[config.mk]
export PLATFORM = asap7
export DESIGN_NAME = fp_add_sched
export DESIGN_NICKNAME = d
export VERILOG_FILES = /design/src/rtl/fp_add_sched.sv
export SDC_FILE = /design/constraint.sdc
export NUM_CORES = 1
export LEC_CHECK = 0
export ABC_AREA = 0
export BUFFER_PORTS_ARGS = -buffer_cell BUFx2_ASAP7_75t_R
export CAP_MARGIN = 30
export CORE_MARGIN = 0.5
export CORE_UTILIZATION = 37
export CORNER = WC
export CTS_CLUSTER_SIZE = 14
export DETAILED_ROUTE_END_ITERATION = 7
export GPL_TIMING_DRIVEN = 0
export PLACE_DENSITY = 0.73
export SETUP_SLACK_MARGIN = 50.0
export SLEW_MARGIN = 0
export SYNTH_ARGS = -nofsm -noshare
export SYNTH_HDL_FRONTEND = slang
export SYNTH_SLANG_ARGS = --single-unit
[constraint.sdc]
# times in ps, capacitances in fF
create_clock -name clk -period 1130 [get_ports clk]
set_clock_uncertainty 15 [all_clocks]
set_input_delay 339 -clock clk [delete_from_list [all_inputs] [get_ports clk]]
set_output_delay 339 -clock clk [all_outputs]
set_load 2 [all_outputs]
[src/rtl/fp_add_sched.sv]
// fp_add_sched: two-requester round-robin scheduler in front of one shared
// combinational single-precision adder. One operation is in flight at a time:
// accept -> wait ADD_LAT cycles for the adder to settle -> hold the response
// until the consumer takes it.
module fp_add_sched #(
   parameter int ADD_LAT = 1
) (
   input  logic        clk,
   input  logic        rst_n,
   input  logic        req0_valid,
   input  logic        req1_valid,
   output logic        req0_ready,
   output logic        req1_ready,
   input  logic [31:0] req0_a,
   input  logic [31:0] req0_b,
   input  logic [31:0] req1_a,
   input  logic [31:0] req1_b,
   output logic [31:0] add_a,
   output logic [31:0] add_b,
   input  logic [31:0] add_out,
   output logic        rsp_valid,
   input  logic        rsp_ready,
   output logic [31:0] rsp_data,
   output logic        rsp_id,
   output logic        busy
);

   typedef enum logic [1:0] {
      IDLE = 2'd0,
      WAIT = 2'd1,
      RESP = 2'd2
   } state_t;

   // The counter is loaded with ADD_LAT-1 so that WAIT spans exactly ADD_LAT cycles.
   localparam logic [3:0] LAT_M1 = 4'(ADD_LAT - 1);

   state_t      state_reg;
   logic [31:0] op_a_reg;
   logic [31:0] op_b_reg;
   logic [31:0] rsp_data_reg;
   logic        rsp_valid_reg;
   logic        rsp_id_reg;
   logic        last_grant_reg;
   logic [3:0]  count_reg;

   logic [1:0]  valid_vec;
   logic [1:0]  ready_vec;
   logic        grant;
   logic        accept;
   logic [31:0] sel_a;
   logic [31:0] sel_b;

   assign valid_vec = {req1_valid, req0_valid};

   // Arbitration: a lone requester wins; on a tie the one not served last wins.
   always_comb begin
      grant = 1'b0;
      if (valid_vec == 2'b10) begin
         grant = 1'b1;
      end else if (valid_vec == 2'b11) begin
         grant = ~last_grant_reg;
      end
   end

   // Ready is offered only in IDLE, only to the granted requester, never during reset.
   genvar gi;
   generate
      for (gi = 0; gi < 2; gi++) begin : g_ready
         assign ready_vec[gi] = rst_n && (state_reg == IDLE) && valid_vec[gi]
                                && (grant == (gi == 1));
      end
   endgenerate

   assign req0_ready = ready_vec[0];
   assign req1_ready = ready_vec[1];
   assign accept     = |ready_vec;

   // Operands from the winning requester; only used on the handshake cycle.
   assign sel_a = grant ? req1_a : req0_a;
   assign sel_b = grant ? req1_b : req0_b;

   // Adder inputs come straight from the latched operands so they stay stable
   // for the whole WAIT/RESP window.
   assign add_a     = op_a_reg;
   assign add_b     = op_b_reg;
   assign rsp_valid = rsp_valid_reg;
   assign rsp_data  = rsp_data_reg;
   assign rsp_id    = rsp_id_reg;
   assign busy      = (state_reg != IDLE);

   // Scheduler FSM: accept, count down the adder settle time, hold the response.
   always_ff @(posedge clk) begin
      if (!rst_n) begin
         state_reg      <= IDLE;
         op_a_reg       <= '0;
         op_b_reg       <= '0;
         rsp_data_reg   <= '0;
         rsp_valid_reg  <= 1'b0;
         rsp_id_reg     <= 1'b0;
         last_grant_reg <= 1'b1;
         count_reg      <= '0;
      end else begin
         case (state_reg)
            IDLE: begin
               if (accept) begin
                  op_a_reg       <= sel_a;
                  op_b_reg       <= sel_b;
                  rsp_id_reg     <= grant;
                  last_grant_reg <= grant;
                  count_reg      <= LAT_M1;
                  state_reg      <= WAIT;
               end
            end
            WAIT: begin
               if (count_reg == 4'd0) begin
                  rsp_data_reg  <= add_out;
                  rsp_valid_reg <= 1'b1;
                  state_reg     <= RESP;
               end else begin
                  count_reg <= count_reg - 4'd1;
               end
            end
            RESP: begin
               if (rsp_ready) begin
                  rsp_valid_reg <= 1'b0;
                  state_reg     <= IDLE;
               end
            end
            default: begin
               state_reg <= IDLE;
            end
         endcase
      end
   end

endmodule

==> impl_metrics.ini <==
[routing]
route.detailed.wl_per_inst_microns = 1.82
first_iter_violations = 189
vias = 7077
antenna_left = 0
wl_microns = 2040
drc = 0
vias_per_cell = 6.32
firstDrtPassIters = 3

[setup_path]
crit_path_start_kind = input pin
critPathSlowestCell = AND5x1
worstPathCellList = BUFx2 > INVx1 > OAI21x1 > BUFx2 > AND5x1 > BUFx2
end_kind = output pin
cp_top_family = buffers and inverters
worstSetupPathType = in2out
cp_common_cell = BUFx2
max_stage_delay_ps = 70
crit_required_ps = 776
cp.arrival_ps = 595
path_max_fanout = 10
crit_buf_inv = 4

[placed_design]
dp_slack_ps = 180
gp_congestion = 0.545
dpl.hpwl_microns = 1600
io_buffers = 265

[floorplanning]
coreArea_sq_um = 223
rows = 55
io_pins = 266
die_h_microns = 16.1
initial_core_util_pct = 37.8
dieWidth_microns = 16.1
dieArea_sq_um = 259

[pwr]
comb_power_share_pct = 30.7
swShare_pct = 30.0
p_leak_nw = 1450
p_int_w = 0.000158
power.density_nw_per_um2 = 2080
pwr-share-seq_pct = 44.9
clkPwrFrac_pct = 24.4
netSwitchingPower_w = 0.0000681
ir_drop_mv = 0.757

[min_path]
min_path_type = reg2reg

[timing]
worst_pin_slew_ps = 105
fin_crit_ps = 949
hold-worst-slack_ps = 91.5
hold_viol_final = 0
tns_ps = 0
rsz0062_at_grt = no
slew_headroom_pct = 67.3
drv_slew = 0
fmax_ghz = 1.05
layout_setup_ws_ps = 181
fin_crit_sh_pct = 84.0
setup_viol = 0

[cts]
cts_sinks = 105
holdBufCountCts = 0
clk_pin_slew_ps = 51
cts_tree = done
clockBufferDepth = 2
htree_levels = 3
post_cts_resized = 0
cts-root-buf = BUFx4
cts_setup_buffers = 0
clk_latency_ps = 100
numCtsBuffers = 9

[synth]
syn_nets = 894
synth_cells = 729
syn_area_per_cell_sq_um = 0.115
yosysWarnings = 1
ys_ff_latch = 105
syn_area_sq_um = 84.2
yosysUniqueCellTypes = 23
seq_area_frac_synth_pct = 36.4

[run]
drv_cap = 0

[cells_and_area]
layout_commonest_cell = BUFx2
final_cell_mix = BUFx2 (400), OA211x2 (160), INVx1 (107)
fill_cells = 1262
fin_util_pct = 49.0
num_antenna_cells = 0
nets = 1170
syn_to_final_growth_pct = 29.9
drive_gt1_share_pct = 60.0

[grt]
grt_max_degree = 21
grt_pass1_vias = 7018
grt_first_pass_wirelength_microns = 3210
grt_use_total_pct = 9.49
overflow = 0

[status]
status = complete, no violations
[worst reg2reg max path, stage delays in order (launching register included)]
cell      delay (ps)
DFFHQNx1         127
NAND2x2           37
OR3x1             54
BUFx6f            34
BUFx12f           34
BUFx6f            39
NAND2x1           20
OA211x2           41
BUFx2             26
[cell usage after synthesis]
master | n | share of area, %
BUFx4f | 2 | 0.28
NOR3x1 | 1 | 0.19
NOR2x1 | 6 | 0.62
AND5x1 | 1 | 0.14
AO21x1 | 64 | 6.7
NAND2x2 | 1 | 0.17
BUFx3 | 17 | 1.8
OA21x2 | 3 | 0.36
BUFx6f | 4 | 0.69
AND3x1 | 6 | 0.62
OR3x1 | 4 | 0.42
AND2x2 | 1 | 0.10
AND4x1 | 5 | 0.61
BUFx2 | 135 | 12
DFFHQNx1 | 105 | 36
AO32x1 | 2 | 0.28
OAI21x1 | 1 | 0.14
XNOR2x2 | 1 | 0.19
BUFx12f | 1 | 0.31
INVx1 | 107 | 5.6
OR5x1 | 1 | 0.14
NAND2x1 | 101 | 10
OA211x2 | 160 | 22
[final cells by class]
| cell class | instances | area [sq um] | area share [%] |
|---|---|---|---|
| multi-input cells | 358 | 36.5 | 33.3 |
| clock inverters | 6 | 1.28 | 1.17 |
| flip-flops and latches | 105 | 30.6 | 28.0 |
| inverters | 107 | 4.68 | 4.28 |
| plain buffers | 159 | 12.4 | 11.3 |
| repair buffers | 265 | 19.3 | 17.7 |
| clock buffers | 10 | 1.36 | 1.24 |
| well taps | 110 | 3.21 | 2.93 |
[worst paths after layout]
kind,from,end,slack [ps],depth (start not counted)
setup reg to reg,state_reg[0],add_b[5],686,8
setup / recovery,req0_valid,req0_ready,181,6
hold / removal,rsp_valid,rsp_valid,92,2
hold reg to reg,rsp_valid,rsp_valid,92,2
[per-layer routing]
metal  wire length, microns  GRT usage, %  up-vias
M1                        -             -     2897
M7                        0             0        -
M5                      115          3.80        0
M2                      836          22.2     3598
M4                      192          2.84      140
M6                        0             0        0
M3                      895          17.8      442
[power by group through the flow]
stage | sequential, W | clock [W] | combinational, W
after floorplan | 0.000105 | 0 | 0.0000492
after global placement | 0.000106 | 0 | 0.0000698
after detailed placement | 0.000106 | 0 | 0.0000700
after CTS | 0.000102 | 0.0000569 | 0.0000702
after global routing | 0.000103 | 0.0000589 | 0.0000733
final | 0.000102 | 0.0000555 | 0.0000697
[per-stage QoR]
stage          area [sq um]  power (W)  instances
2_1_floorplan          84.2   0.000154        729
6_report                109   0.000227       1120
3_3_place_gp            107   0.000175       1104
5_1_grt                 109   0.000235       1120
3_5_place_dp            107   0.000176       1104
4_1_cts                 109   0.000229       1120
[cell families after synthesis]
| group | after synthesis | synth area share, % |
|---|---|---|
| buffers and inverters | 266 | 20.3 |
| AO/OA/AOI/OAI | 230 | 29.6 |
| AND/OR/NAND/NOR | 127 | 13.5 |
| flip-flops | 105 | 36.4 |
| XOR/XNOR | 1 | 0.191 |
Note: power is estimated with default switching activity, not from simulation.
